<file path="config.mk">
export PLATFORM = ihp-sg13g2
export DESIGN_NAME = hazard_ctrl_flat
export DESIGN_NICKNAME = d
export VERILOG_FILES = /design/src/rtl/hazard_ctrl_if.sv /design/src/rtl/hazard_ctrl.sv /design/src/flat_wrapper.sv
export SDC_FILE = /design/constraint.sdc
export NUM_CORES = 1
export LEC_CHECK = 0
export BUFFER_PORTS_ARGS = -buffer_cell sg13g2_buf_4
export CORE_MARGIN = 20
export CORE_UTILIZATION = 55
export CTS_CLUSTER_DIAMETER = 50
export DETAILED_ROUTE_END_ITERATION = 16
export PLACE_DENSITY = 0.79
export REMOVE_ABC_BUFFERS = 1
export SLEW_MARGIN = 0
export SYNTH_ARGS = -nofsm -noshare
export SYNTH_HDL_FRONTEND = slang
export SYNTH_SLANG_ARGS = --single-unit
export TNS_END_PERCENT = 50
</file>
<file path="constraint.sdc">
create_clock -name clk -period 2.05 [get_ports clk]
set_clock_uncertainty 0.1 [all_clocks]
set_input_delay 0.41 -clock clk [delete_from_list [all_inputs] [get_ports clk]]
set_output_delay 0.41 -clock clk [all_outputs]
set_load 0.005 [all_outputs]
</file>
<file path="src/rtl/hazard_ctrl_if.sv">
// Hazard controller bundle: Decode fields, branch/memory status in, stall/flush/forward out.
// master = pipeline datapath side, slave = hazard controller side.
interface hazard_ctrl_if;
   logic [4:0] D_rs1;
   logic [4:0] D_rs2;
   logic [4:0] D_rd;
   logic       D_we_rf;
   logic [1:0] D_sel_result;
   logic       E_pcsrc;
   logic       M_dm_ready;
   logic       F_stall;
   logic       D_stall;
   logic       D_flush;
   logic       E_flush;
   logic       pipe_freeze;
   logic [1:0] E_fwd_a;
   logic [1:0] E_fwd_b;

   modport master (
      output D_rs1, D_rs2, D_rd, D_we_rf, D_sel_result, E_pcsrc, M_dm_ready,
      input  F_stall, D_stall, D_flush, E_flush, pipe_freeze, E_fwd_a, E_fwd_b
   );

   modport slave (
      input  D_rs1, D_rs2, D_rd, D_we_rf, D_sel_result, E_pcsrc, M_dm_ready,
      output F_stall, D_stall, D_flush, E_flush, pipe_freeze, E_fwd_a, E_fwd_b
   );
endinterface

</file>
<file path="src/rtl/hazard_ctrl.sv">
// Pipeline hazard controller: load-use stall, branch flush, memory-wait freeze and
// ALU operand forwarding, driven from a shadow copy of the E/M/W register fields.
// Optional event counters are built only when HAZARD_PERF_EN is defined.
module hazard_ctrl (
   input  logic          clk,
   input  logic          rst_n,
   hazard_ctrl_if.slave  hz
`ifdef HAZARD_PERF_EN
   ,
   output logic [31:0]   perf_lw_stalls,
   output logic [31:0]   perf_flushes,
   output logic [31:0]   perf_freezes
`endif
);

   typedef struct packed {
      logic [4:0] rs1;
      logic [4:0] rs2;
      logic [4:0] rd;
      logic       we;
      logic       load;
   } e_stage_t;

   typedef struct packed {
      logic [4:0] rd;
      logic       we;
   } wb_stage_t;

   e_stage_t  e_q, e_d;
   wb_stage_t m_q, m_d, w_q, w_d;

   logic freeze;
   logic lw_stall;
   logic e_flush;

   assign freeze   = ~hz.M_dm_ready;
   assign lw_stall = e_q.load & e_q.we & (e_q.rd != 5'd0) &
                     ((e_q.rd == hz.D_rs1) | (e_q.rd == hz.D_rs2));

   // A taken branch overrides the load-use stall: the stalled instruction is flushed anyway.
   // Flushes are also held off while reset is asserted so the pipeline sees no spurious clears.
   assign e_flush        = (lw_stall | hz.E_pcsrc) & ~freeze & rst_n;
   assign hz.E_flush     = e_flush;
   assign hz.D_flush     = hz.E_pcsrc & ~freeze & rst_n;
   assign hz.F_stall     = (lw_stall & ~hz.E_pcsrc) | freeze;
   assign hz.D_stall     = (lw_stall & ~hz.E_pcsrc) | freeze;
   assign hz.pipe_freeze = freeze;

   // Operand forward select; Memory stage result is newer so it wins over Writeback.
   always_comb begin
      hz.E_fwd_a = 2'b00;
      hz.E_fwd_b = 2'b00;
      if (m_q.we && (m_q.rd != 5'd0) && (m_q.rd == e_q.rs1))
         hz.E_fwd_a = 2'b10;
      else if (w_q.we && (w_q.rd != 5'd0) && (w_q.rd == e_q.rs1))
         hz.E_fwd_a = 2'b01;
      if (m_q.we && (m_q.rd != 5'd0) && (m_q.rd == e_q.rs2))
         hz.E_fwd_b = 2'b10;
      else if (w_q.we && (w_q.rd != 5'd0) && (w_q.rd == e_q.rs2))
         hz.E_fwd_b = 2'b01;
   end

   // Next shadow state: advance one stage per unfrozen clock, bubble into E on flush.
   always_comb begin
      e_d = e_q;
      m_d = m_q;
      w_d = w_q;
      if (!freeze) begin
         if (e_flush)
            e_d = '0;
         else
            e_d = '{rs1: hz.D_rs1, rs2: hz.D_rs2, rd: hz.D_rd,
                    we: hz.D_we_rf, load: (hz.D_sel_result == 2'b01)};
         m_d = '{rd: e_q.rd, we: e_q.we};
         w_d = m_q;
      end
   end

   // Shadow pipeline registers; reset discards any pending hazard.
   always_ff @(posedge clk or negedge rst_n) begin
      if (!rst_n) begin
         e_q <= '0;
         m_q <= '0;
         w_q <= '0;
      end else begin
         e_q <= e_d;
         m_q <= m_d;
         w_q <= w_d;
      end
   end

`ifdef HAZARD_PERF_EN
   logic [31:0] lw_cnt_q, fl_cnt_q, fz_cnt_q;

   // Saturating event counters.
   always_ff @(posedge clk or negedge rst_n) begin
      if (!rst_n) begin
         lw_cnt_q <= '0;
         fl_cnt_q <= '0;
         fz_cnt_q <= '0;
      end else begin
         if (lw_stall && !hz.E_pcsrc && !freeze && (lw_cnt_q != 32'hFFFF_FFFF))
            lw_cnt_q <= lw_cnt_q + 32'd1;
         if (hz.E_pcsrc && !freeze && (fl_cnt_q != 32'hFFFF_FFFF))
            fl_cnt_q <= fl_cnt_q + 32'd1;
         if (freeze && (fz_cnt_q != 32'hFFFF_FFFF))
            fz_cnt_q <= fz_cnt_q + 32'd1;
      end
   end

   assign perf_lw_stalls = lw_cnt_q;
   assign perf_flushes   = fl_cnt_q;
   assign perf_freezes   = fz_cnt_q;
`endif

endmodule

</file>
<file path="src/flat_wrapper.sv">
// flat-port wrapper written by rule: the top's interface ports become plain ports
module hazard_ctrl_flat 
  (clk, rst_n, hz_D_rs1, hz_D_rs2, hz_D_rd, hz_D_we_rf, hz_D_sel_result, hz_E_pcsrc, hz_M_dm_ready, hz_F_stall, hz_D_stall, hz_D_flush, hz_E_flush, hz_pipe_freeze, hz_E_fwd_a, hz_E_fwd_b);
  hazard_ctrl_if hz_i ();
  input  logic clk;
  input  logic rst_n;
  input wire logic [$bits(hz_i.D_rs1)-1:0] hz_D_rs1;
  input wire logic [$bits(hz_i.D_rs2)-1:0] hz_D_rs2;
  input wire logic [$bits(hz_i.D_rd)-1:0] hz_D_rd;
  input wire logic [$bits(hz_i.D_we_rf)-1:0] hz_D_we_rf;
  input wire logic [$bits(hz_i.D_sel_result)-1:0] hz_D_sel_result;
  input wire logic [$bits(hz_i.E_pcsrc)-1:0] hz_E_pcsrc;
  input wire logic [$bits(hz_i.M_dm_ready)-1:0] hz_M_dm_ready;
  output wire logic [$bits(hz_i.F_stall)-1:0] hz_F_stall;
  output wire logic [$bits(hz_i.D_stall)-1:0] hz_D_stall;
  output wire logic [$bits(hz_i.D_flush)-1:0] hz_D_flush;
  output wire logic [$bits(hz_i.E_flush)-1:0] hz_E_flush;
  output wire logic [$bits(hz_i.pipe_freeze)-1:0] hz_pipe_freeze;
  output wire logic [$bits(hz_i.E_fwd_a)-1:0] hz_E_fwd_a;
  output wire logic [$bits(hz_i.E_fwd_b)-1:0] hz_E_fwd_b;
  assign hz_i.D_rs1 = hz_D_rs1;
  assign hz_i.D_rs2 = hz_D_rs2;
  assign hz_i.D_rd = hz_D_rd;
  assign hz_i.D_we_rf = hz_D_we_rf;
  assign hz_i.D_sel_result = hz_D_sel_result;
  assign hz_i.E_pcsrc = hz_E_pcsrc;
  assign hz_i.M_dm_ready = hz_M_dm_ready;
  assign hz_F_stall = hz_i.F_stall;
  assign hz_D_stall = hz_i.D_stall;
  assign hz_D_flush = hz_i.D_flush;
  assign hz_E_flush = hz_i.E_flush;
  assign hz_pipe_freeze = hz_i.pipe_freeze;
  assign hz_E_fwd_a = hz_i.E_fwd_a;
  assign hz_E_fwd_b = hz_i.E_fwd_b;
  hazard_ctrl u_core (.clk(clk), .rst_n(rst_n), .hz(hz_i));
endmodule
</file>
=== Word-level counts from Yosys, hierarchy flattened ===
Index checks and enable logic that the tools add are counted.

* Eq/ne operators: 7
* Mux-type cells: 5
* Bitwise gates (word level): 13
* Reduce and logical (&&, ||, !) cells: 9

{| class="wikitable"
|+ Operators with widths
! kind !! number
|-
| equality test 5 bit || 6
|-
| 2-to-1 mux 17 bit || 1
|-
| nonzero test 5 bit || 3
|-
| bitwise AND 1 bit || 8
|-
| logical AND 1 bit || 6
|-
| 2-to-1 mux 2 bit || 2
|-
| bitwise OR 1 bit || 3
|-
| equality test 2 x 1 -> 1 bit (second input constant) || 1
|-
| 2-to-1 mux 1 bit || 2
|-
| inverter 1 bit || 2
|}

* Register bits after elaboration: 29
* Output and inout port bits: 9
* Logic and storage cells: 43

=== Longest topological paths before layout ===
Gate-level depths: netlist of the first run.

* Depth in word-level cells: 7
* Depth in mapped cells: 6
* Mapped depth without buffers: 5

=== Worst setup path after synthesis of the first run ===
Ideal clock, no wire load.

* Path kind: input -> output
* From: input hz_D_rs2[4]
* To: output hz_F_stall
* Data arrival time: 1.114 ns
* Required time: 1.540 ns
* Path slack: 0.426 ns
* Stages on the path: 6
* Buffers on the path: 1
* Cells stage by stage: xor2_1 -> nor3_1 -> a22oi_1 -> nor2_2 -> a21o_1 -> buf_1

* Cells in the longest elaborated chain, start to end: 5

{| class="wikitable"
|+ RTL lines
! what !! line !! RTL
|-
| from (decl) || flat_wrapper.sv:8 || <nowiki>input wire logic [$bits(hz_i.D_rs2)-1:0] hz_D_rs2;</nowiki>
|-
| equality test 5 bit || hazard_ctrl.sv:38 || <nowiki>((e_q.rd == hz.D_rs1) | (e_q.rd == hz.D_rs2));</nowiki>
|-
| bitwise OR 1 bit || hazard_ctrl.sv:38 ||
|-
| bitwise AND 1 bit || hazard_ctrl.sv:37 || <nowiki>assign lw_stall = e_q.load & e_q.we & (e_q.rd != 5'd0) &</nowiki>
|-
| bitwise AND 1 bit || -- ||
|-
| bitwise OR 1 bit || -- ||
|-
| to (decl) || flat_wrapper.sv:14 || <nowiki>output wire logic [$bits(hz_i.F_stall)-1:0] hz_F_stall;</nowiki>
|}

Every way passes these cells.

=== Worst setup path after layout of the first run ===
* From: register u_core.m_q[1] (netlist name)
* To: output hz_E_fwd_b[0]

* Cells in the longest elaborated chain, start to end: 4
* Elaborated cells on any way between the ends: 5

{| class="wikitable"
|+ RTL lines
! what !! line !! RTL
|-
| from (decl) || hazard_ctrl.sv:30 || <nowiki>wb_stage_t m_q, m_d, w_q, w_d;</nowiki>
|-
| from (signal assigned) || hazard_ctrl.sv:87 || <nowiki>m_q <= m_d;</nowiki>
|-
| nonzero test 5 bit || hazard_ctrl.sv:57 || <nowiki>if (m_q.we && (m_q.rd != 5'd0) && (m_q.rd == e_q.rs2))</nowiki>
|-
| logical AND 1 bit || hazard_ctrl.sv:57 ||
|-
| logical AND 1 bit (*) || hazard_ctrl.sv:57 ||
|-
| 2-to-1 mux 2 bit (*) || hazard_ctrl.sv:57 ||
|-
| to (decl) || flat_wrapper.sv:20 || <nowiki>output wire logic [$bits(hz_i.E_fwd_b)-1:0] hz_E_fwd_b;</nowiki>
|}

Mark *: on every way between the ends. The rest lies on a longest branch, timed or not.

==> results of run 1 <==
[critical path: stages (launching register included)]
cell	delay (ps)
dfrbpq_1	230
or4_1	220
o21ai_1	110
nor4_1	110
nor4_1	220
buf_4	150
[power groups by stage]
stage / Combinational [µW] / Sequential, µW / Clock (µW)
after floorplan: 138 / 907 / 0
after global placement: 209 / 927 / 0
after detailed placement: 219 / 929 / 0
after CTS: 220 / 922 / 302
after global routing: 244 / 930 / 321
final: 221 / 921 / 296
[flip-flops by register name (all words and copies together), names as in the netlist]
register    cells
u_core.e_q     17
u_core.m_q      6
u_core.w_q      6
[cells by family after synthesis]
family,after synthesis,share of synthesized area (%)
compound gates,39,11.3
xor+xnor,30,13.6
buf+inv,30,6.99
flops,29,44.5
mux,12,6.88
simple gates,55,16.7
[through the flow]
| stage | power (µW) | std cells |
|---|---|---|
| finish | 1440 | 245 |
| global route | 1490 | 245 |
| CTS | 1440 | 245 |
| detailed placement | 1150 | 233 |
| global placement | 1140 | 233 |
| floorplan | 1040 | 183 |
[worst max path at each step]
| stage | to | startpoint | slack (ps) |
|---|---|---|---|
| 5_1_grt | hz_E_fwd_b[0] | u_core.m_q[1] | 140 |
| 3_5_place_dp | hz_F_stall | hz_D_rs1[4] | 320 |
| 3_3_place_gp | hz_D_stall | hz_D_rs1[2] | 370 |
| 2_1_floorplan | hz_D_stall | hz_D_rs2[4] | 390 |
| 6_report | hz_E_fwd_b[0] | u_core.m_q[1] | 280 |
| 4_1_cts | hz_E_fwd_b[0] | u_core.m_q[1] | 240 |
[Yosys cell counts]
cell / n
dfrbpq_1: 29
xor2_1: 24
nand3_1: 20
o21ai_1: 20
inv_1: 18
nor3_1: 18
a21oi_1: 16
mux2_1: 11
buf_1: 8
xnor2_1: 6
nor4_1: 5
or4_1: 4
nor2_1: 3
a22oi_1: 2
and3_1: 2
buf_4: 2
a21o_1: 1
buf_8: 1
dlygate4sd1_1: 1
mux2_2: 1
nand2b_1: 1
nor2_2: 1
nor2b_1: 1
[metal layers]
layer	vias up	share of wire (%)	wire, µm
Metal1	797	-	-
Metal2	719	54	3220
Metal3	43	43	2560
Metal5	-	0	0
Metal4	0	3.2	192
[area by class of cell]
cell class | instances | area (µm²)
clock buffers | 9 | 131
clock inverters | 3 | 16.3
fillers | 260 | 1650
inverters | 18 | 98.0
multi-input cells | 136 | 1550
flip-flops and latches | 29 | 1420
repair buffers | 50 | 582
==> results.tsv, run 1 <==
stage	metric	value	unit
critical_path	element type at the critical path end	output port	
run	MaxCap Viol Count	0	
grt	GR Util Metal2	17.3	%
critical_path	Crit Path Max Fanout	5	
drt	DR vias/cell	6.36	
floorplan	# IOs	31	
synthesis	synth top area cells	dfrbpq_1 44%, xor2_1 11%, mux2_1 6.3%	
power	sw frac	20.2	%
clock_network	clk buf depth	2	
hold_path	Worst Hold Class	flip-flop to flip-flop	
drt	WL per Instance	24.4	µm
critical_path	worst path arrival time	1260	ps
floorplan	tap cells	0	
drt	DR iter-0 viols	106	
synthesis	synthesized instance count	195	
power	Sequential Power Share	64.0	%
sta	slew margin rel.	89.2	%
critical_path	startpoint types	flip-flop	
grt	GR Util Metal4	0.0701	%
place	placed inst area	3650	µm²
clock_network	cts repair resizes	0	
clock_network	Reg clk slew, reported paths	30	ps
layout	Area Overhead vs Synth	18.9	%
sta	final worst slack	282	ps
place	gpl congestion	0.555	
clock_network	Post-CTS Setup Inserts	0	
power	P_sw	291	µW
sta	Max Freq	566	MHz
layout	ANT cells	0	
hold_path	hold path startpoint	u_core.w_q[0]	
layout	Final Cell Area	3800	µm²
synthesis	Synth Warn #	1	
hold_path	hold path endpoint	u_core.w_q[0]	
power	Comb pwr share	15.3	%
sta	Setup Viol. Count Final	0	
synthesis	cell taking the most area after synthesis	dfrbpq_1	
sta	Worst-Margin Slew	271	ps
grt	Total GRT Usage	6.44	%
floorplan	die area	13500	µm²
floorplan	Starting Density	58.6	%
synthesis	number of distinct library cells after synthesis	23	
grt	pin count of the biggest net entering global routing	9	
drt	Residual DRC	0	
sta	final hold slack	226	ps
clock_network	hold buffers post-CTS	0	
critical_path	FF-to-FF path depth	6	
place	post-DP HPWL	4.80	mm
clock_network	worst skew pair latency	210	ps
power	internal power	1150	µW
synthesis	Seq/Total Area, Yosys	44.5	%
grt	first-pass GRT wire length	9.75	mm
layout	layout cell share with drive strength beyond 1	17.1	%
clock_network	clk sinks	29	
grt	GRT busiest layer	Metal2	
power	Power Dens Cells	379	nW/µm²
layout	fin util	69.7	%
grt	GR Util Metal3	9.38	%
sta	Min Clock Period, post-route	1770	ps
clock_network	number of buffers created by CTS	9	
hold_path	hold path cells	1	
layout	commonest non-fill, non-tap cells in the layout	39 x buf_4, 29 x dfrbpq_1, 24 x xor2_1	
drt	TritonRoute pass-1 iters	4	
clock_network	TritonCTS clock tree	built	
status	status	finished clean	
floorplan	die height	116	µm
critical_path	Worst EP required	1540	ps
layout	Final nets	266	
sta	Tcrit/Tclk final	86.2	%
critical_path	origin of the critical flop-to-flop path	u_core.e_q[6]	
sta	RSZ-0062 raised after global routing	false	
synthesis	Seq cells post-synth	29	
sta	fin. max-slew vios	0	
floorplan	Die X	116	µm
layout	commonest non-fill, non-tap cell in the layout	buf_4	
grt	antenna violations before repair	0	
critical_path	Reg-to-Reg End	u_core.e_q[14]	
floorplan	Cell Rows	19	
critical_path	critical path class	flip-flop to output port	
drt	post-route ant nets	0	
place	PortBufs	30	
drt	final WL	5.97	mm
critical_path	setup slack, reg-to-reg	760	ps
drt	vias post-DR	1559	
power	Clock power frac	20.6	%
synthesis	cell area after synthesis	3190	µm²
clock_network	H-Tree Depth	3	
synthesis	share of the synthesized area in the top cell type	44.5	%
grt	Remaining Overflow, GRT	0	
clock_network	clock root cell	buf_4	
power	VDD IR max	3.29	mV
place	DP Worst Slack	323	ps
grt	via count of the first global-routing pass	1545	
power	Pleak	0.128	µW
sta	max-fanout violation count	0	
sta	final setup TNS	0	ps
sta	Final Hold Violating Endpoints	0	
synthesis	Avg Cell Area, Syn	16.4	µm²
floorplan	Core ar.	5450	µm²
Note: power is estimated with default switching activity, not from simulation.
==> inputs of run 2 (changes only) <==
Settings changed: SETUP_SLACK_MARGIN set to 0.3.
==> run 2 against run 1 <==
Fmax rose by 1.7%; sequential share of layout area decreased by 0.35 points; global-route usage rose by 0.053 points; sequential power rose by 0.4%; worst setup slack better by 29 ps; via count down 0.38%; final cell count unchanged; first-iteration DRC count increased by 9.4%; total power up 1.1%; count of clock-buffer cells in the layout is the same; non-clock buffer count did not move; largest power group unchanged.
==> results.tsv, run 2 (synthesized netlist as in run 1, its figures left out) <==
stage	metric	value	unit	change
clock_network	clk sinks	29		unchanged
sta	Worst-Margin Slew	229	ps	-42.0 ps
drt	TritonRoute pass-1 iters	4		unchanged
critical_path	Critical Path Start	u_core.m_q[1]		
drt	final WL	6.08	mm	+1.9%
sta	max-fanout violation count	0		unchanged
layout	Biggest register	u_core.e_q		
floorplan	tap cells	0		unchanged
sta	final setup TNS	0	ps	unchanged
status	status	finished clean		
floorplan	Core ar.	5450	µm²	unchanged
layout	Final nets	266		unchanged
place	dpl cells	233		unchanged
hold_path	hold path cells	1		unchanged
layout	max reg flops	17		unchanged
clock_network	TritonCTS clock tree	built		
power	internal power	1150	µW	+0.48%
critical_path	critical path class	flip-flop to output port		
layout	commonest non-fill, non-tap cells in the layout	39 x buf_4, 24 x xor2_1, 24 x dfrbpq_1		
drt	post-route ant nets	0		unchanged
place	placed inst area	3650	µm²	unchanged
critical_path	origin of the critical flop-to-flop path	u_core.e_q[6]		
critical_path	crit path cell chain	or4_1, o21ai_1, nor4_2, nor4_2, buf_4		
power	Power Dens Cells	377	nW/µm²	-0.43%
place	gpl congestion	0.555		unchanged
layout	Final Cell Area	3860	µm²	+1.6%
clock_network	clock root cell	buf_4		
power	P_sw	302	µW	+3.7%
clock_network	number of buffers created by CTS	9		unchanged
floorplan	die area	13500	µm²	unchanged
sta	Tcrit/Tclk final	84.8	%	-1.4 points
floorplan	Starting Density	58.6	%	unchanged
floorplan	# IOs	31		unchanged
sta	Min Clock Period, post-route	1740	ps	-29.0 ps
clock_network	Reg clk slew, reported paths	30	ps	about the same
sta	final hold slack	221	ps	-4.60 ps
grt	Remaining Overflow, GRT	0		unchanged
grt	Total GRT Usage	6.49	%	+0.053 points
sta	Setup Viol. Count Final	0		unchanged
critical_path	Worst path slowest cell	dfrbpq_1		
layout	commonest non-fill, non-tap cell in the layout	buf_4		
power	Pleak	0.125	µW	-2.6%
critical_path	FF-to-FF path depth	6		unchanged
drt	vias post-DR	1553		-0.38%
floorplan	Cell Rows	19		unchanged
sta	Final Hold Violating Endpoints	0		unchanged
floorplan	die height	116	µm	unchanged
critical_path	startpoint types	flip-flop		
place	post-DP HPWL	4.80	mm	unchanged
critical_path	element type at the critical path end	output port		
hold_path	Worst Hold Class	flip-flop to flip-flop		
layout	Top Registers	u_core.e_q: 17 flops, u_core.m_q: 6 flops, u_core.w_q: 6 flops		
layout	layout cell share with drive strength beyond 1	21.2	%	+4.1 points
drt	Residual DRC	0		unchanged
critical_path	Crit Path Max Fanout	5		unchanged
power	Sequential Power Share	63.6	%	-0.4 points
hold_path	hold path startpoint	u_core.w_q[0]		
power	VDD IR max	3.31	mV	+0.63%
power	Comb pwr share	16.1	%	+0.8 points
drt	DR iter-0 viols	116		+9.4%
layout	ANT cells	0		unchanged
critical_path	worst path arrival time	1230	ps	-30 ps
grt	pin count of the biggest net entering global routing	9		unchanged
run	MaxCap Viol Count	0		unchanged
drt	WL per Instance	24.8	µm	+1.9%
sta	fin. max-slew vios	0		unchanged
grt	antenna violations before repair	0		unchanged
place	PortBufs	30		unchanged
drt	DR vias/cell	6.34		-0.38%
power	overall power	1450	µW	+1.1%
power	sw frac	20.7	%	+0.52 points
sta	RSZ-0062 raised after global routing	true		
clock_network	worst skew pair latency	210	ps	about the same
clock_network	H-Tree Depth	3		unchanged
power	Clock power frac	20.3	%	-0.3 points
critical_path	Top cell by count, worst path	nor4_2		
layout	Area Overhead vs Synth	20.8	%	
grt	via count of the first global-routing pass	1545		unchanged
floorplan	Die X	116	µm	unchanged
critical_path	Worst EP required	1540	ps	about the same
clock_network	clk buf depth	2		unchanged
sta	slew margin rel.	90.9	%	+1.7 points
critical_path	slowest cell delay on critical path	230	ps	about the same
layout	non-filler cells, final	245		unchanged
sta	Max Freq	575	MHz	+1.7%
grt	first-pass GRT wire length	9.81	mm	+0.59%
clock_network	hold buffers post-CTS	0		unchanged
## run 2: worst max-delay path, delay by kind of cell (launching register included)
family | cells | cell delay, ps
AO/OA/AOI/OAI | 1 | 180
buffers and inverters | 1 | 140
flip-flops | 1 | 230
AND/OR/NAND/NOR | 3 | 470
## run 2: worst paths after layout
path                                 end  slack, ps
max in group asynchronous  u_core.e_q[8]        930
min in group asynchronous  u_core.e_q[0]        290
min                        u_core.w_q[0]        220
min reg2reg                u_core.w_q[0]        220
max reg2reg                u_core.e_q[9]        850
max                        hz_E_fwd_b[0]        310
## run 2: per-layer routing
layer	global-route usage [%]	wire (µm)	part of all wire, %
Metal2	17.6	3380	56
Metal3	9.38	2550	42
Metal4	0.0701	156	2.6
Metal5	0	0	0
## run 2: cell type report
class / count / area (µm²)
fill: 255 / 1590
sequential: 29 / 1430
timing repair buffer: 50 / 582
inverter: 18 / 98.0
multi-input combinational: 136 / 1600
clock buffer: 9 / 131
clock inverter: 3 / 16.3
## run 2: power by group through the flow
| stage | logic (µW) | registers, µW | clock network [µW] |
|---|---|---|---|
| 6_report | 234 | 925 | 296 |
| 3_3_place_gp | 209 | 927 | 0 |
| 3_5_place_dp | 219 | 929 | 0 |
| 4_1_cts | 222 | 922 | 302 |
| 2_1_floorplan | 138 | 907 | 0 |
| 5_1_grt | 256 | 933 | 321 |
## run 2: stage by stage
step | setup slack (ps) | util [%]
4_1_cts | 274 | 69.9
3_3_place_gp | 370 | 67.0
5_1_grt | 206 | 70.8
6_report | 311 | 70.8
3_5_place_dp | 323 | 67.0
2_1_floorplan | 390 | -
## run 2: what timing repair did
action / 4_1_cts / 5_1_grt
endpoints found under the setup margin: 2 / 6
setup buffers: 0 / 0
resized for setup: 1 / 9
pin swaps: 0 / 6
==> inputs of run 3 (changes only) <==
Settings changed: CORE_UTILIZATION 55 to 51, PLACE_DENSITY 0.79 to 0.77.
Clock period 2.05 ns to 1.4 ns, I/O delays scaled along.
==> run 3 against run 2 <==
Combinational power rose by 74%; first-iteration DRC count is 40% lower; highest routed layer unchanged; critical endpoint unchanged; the flow now finishes with violations (negative setup slack); final cell count is 12% higher; worst setup slack got worse by 460 ps; critical path type unchanged.
==> results.tsv, run 3 (synthesized netlist as in run 1, its figures left out) <==
stage	metric	value	unit	change
grt	pin count of the biggest net entering global routing	9		unchanged
critical_path	startpoint types	flip-flop		
drt	DR iter-0 viols	70		-40%
critical_path	FF-to-FF path depth	7		+1
hold_path	hold path endpoint	u_core.e_q[2]		
critical_path	Worst EP required	1020	ps	-520 ps
floorplan	Cell Rows	20		+1
grt	via count of the first global-routing pass	1594		+3.2%
sta	RSZ-0062 raised after global routing	true		
sta	final hold slack	155	ps	-66.3 ps
critical_path	Reg-to-Reg End	u_core.e_q[13]		
floorplan	Core ar.	5950	µm²	+9.3%
layout	commonest non-fill, non-tap cells in the layout	40 x buf_1, 38 x buf_4, 24 x xor2_1		
sta	Worst-Margin Slew	211	ps	-18.1 ps
layout	fillers	289		+13%
grt	Remaining Overflow, GRT	0		unchanged
layout	Final nets	295		+11%
critical_path	WP buf/inv	1		unchanged
clock_network	clock root cell	buf_4		
sta	Max Freq	647	MHz	
hold_path	hold path cells	3		+2
layout	fin util	71.5	%	+0.64 points
clock_network	TritonCTS clock tree	built		
clock_network	number of buffers created by CTS	9		unchanged
sta	Setup Viol. Count Final	7		+7
floorplan	Die X	119	µm	+2.5%
place	PortBufs	30		unchanged
layout	commonest non-fill, non-tap cell in the layout	buf_1		
clock_network	hold buffers post-CTS	0		unchanged
hold_path	hold path startpoint	hz_D_rd[0]		
sta	max-fanout violation count	0		unchanged
layout	ANT cells	0		unchanged
sta	Tcrit/Tclk final	110	%	
floorplan	# IOs	31		unchanged
drt	vias post-DR	1554		+0.064%
run	MaxCap Viol Count	0		unchanged
floorplan	tap cells	0		unchanged
critical_path	crit path cell chain	or4_1, o21ai_1, nor4_2, nor4_2, buf_4		
grt	first-pass GRT wire length	9.94	mm	+1.4%
clock_network	worst skew pair latency	210	ps	about the same
sta	final setup TNS	-705	ps	-705 ps
drt	TritonRoute pass-1 iters	4		unchanged
layout	Area Overhead vs Synth	33.2	%	
critical_path	setup slack, reg-to-reg	260	ps	-590 ps
critical_path	critical path class	flip-flop to output port		
layout	max reg flops	17		unchanged
hold_path	Worst Hold Class	primary input to flip-flop		
drt	post-route ant nets	0		unchanged
drt	DR vias/cell	5.67		-11%
place	dpl cells	251		+7.7%
critical_path	Worst path slowest cell	or4_1		
critical_path	Crit Path Max Fanout	3		-2
critical_path	slowest cell delay on critical path	230	ps	about the same
power	Power Dens Cells	514	nW/µm²	+36%
sta	Min Clock Period, post-route	1550	ps	
clock_network	Reg clk slew, reported paths	40	ps	about the same
layout	Top Registers	u_core.e_q: 17 flops, u_core.m_q: 6 flops, u_core.w_q: 6 flops		
layout	Biggest register	u_core.e_q		
critical_path	origin of the critical flop-to-flop path	u_core.e_q[4]		
grt	Total GRT Usage	6.46	%	-0.028 points
drt	final WL	6.25	mm	+2.9%
sta	slew margin rel.	91.6	%	+0.72 points
critical_path	element type at the critical path end	output port		
critical_path	worst path arrival time	1170	ps	-60 ps
clock_network	clk sinks	29		unchanged
status	failing checks	negative setup slack		
power	VDD IR max	4.96	mV	+50%
floorplan	die area	14200	µm²	+5.1%
drt	Residual DRC	0		unchanged
critical_path	Top cell by count, worst path	nor4_2		
layout	non-filler cells, final	274		+12%
power	overall power	2190	µW	+50%
floorplan	die height	119	µm	+2.5%
place	gpl congestion	0.529		-4.6%
sta	Final Hold Violating Endpoints	0		unchanged
power	Pleak	0.136	µW	+9.0%
place	post-DP HPWL	4.69	mm	-2.3%
sta	fin. max-slew vios	0		unchanged
sta	final worst slack	-145	ps	-456 ps
drt	WL per Instance	22.8	µm	-8.0%
clock_network	clk buf depth	2		unchanged
critical_path	CP top delay family	simple AND/OR/NAND/NOR gates		
status	status	complete, but fails checks		
grt	antenna violations before repair	0		unchanged
clock_network	H-Tree Depth	3		unchanged
layout	layout cell share with drive strength beyond 1	25.2	%	+4.0 points
floorplan	Starting Density	53.7	%	-5.0 points
==> run 3: cell types whose count changed in the layout (fill, tap and decap cells not counted), moves of 2 or more <==
cell	change
dfrbpq_1	-7
buf_16	+2
buf_1	+21
buf_2	+2
buf_8	+5
dfrbpq_2	+7
==> run 3: cell type report <==
class                           instances  area, µm²  share of cell area [%]
Sequential cell                        29       1440                    33.9
Inverter                               18       98.0                    2.30
Clock inverter                          3       16.3                   0.384
Timing Repair Buffer                   79        947                    22.3
Clock buffer                            9        131                    3.07
Multi-Input combinational cell        136       1620                    38.1
==> run 3: metrics by stage <==
step	setup WS, ps	cell area [µm²]
after floorplan	0.308	3070
after global placement	-28.6	3800
after detailed placement	-31.5	3800
after CTS	-113	4230
after global routing	-213	4250
final	-145	4250
==> run 3: worst max path at each step <==
| stage | end | cells after the start | slack (ps) | from |
|---|---|---|---|---|
| after global placement | hz_E_flush | 7 | -30 | hz_D_rs2[4] |
| final | hz_E_fwd_b[0] | 5 | -150 | u_core.m_q[4] |
| after floorplan | hz_D_stall | 5 | 0.3 | hz_D_rs2[4] |
| after global routing | hz_E_fwd_b[0] | 5 | -210 | u_core.m_q[4] |
| after CTS | hz_E_fwd_b[0] | 5 | -110 | u_core.m_q[4] |
| after detailed placement | hz_E_flush | 7 | -30 | hz_D_rs2[4] |
==> run 3: power breakdown <==
| group | internal, µW | switching, µW |
|---|---|---|
| Clock | 241 | 191 |
| Sequential | 1270 | 82.0 |
| Combinational | 231 | 176 |
==> run 3: per-layer routing <==
layer / routed length, µm / global-route usage [%] / vias to the layer above
Metal1: - / - / 864
Metal3: 2780 / 9.91 / 19
Metal2: 3380 / 16.9 / 671
Metal4: 97 / 0 / 0
Metal5: 0 / 0 / -
==> run 3: repair_timing <==
item | 4_1_cts | 5_1_grt
gates resized for setup | 30 | 2
pin swaps | 13 | 21
endpoints found under the setup margin | 25 | 24
cloned | 0 | 0
setup buffers | 10 | 1
==> run 3: worst reg2reg max path: stages, from the launching register on <==
cell and delay (ps):
dfrbpq_2 220, xor2_1 170, nor3_2 60, a22oi_1 140, nor2_2 70, buf_8 100, buf_16 80, o21ai_1 80
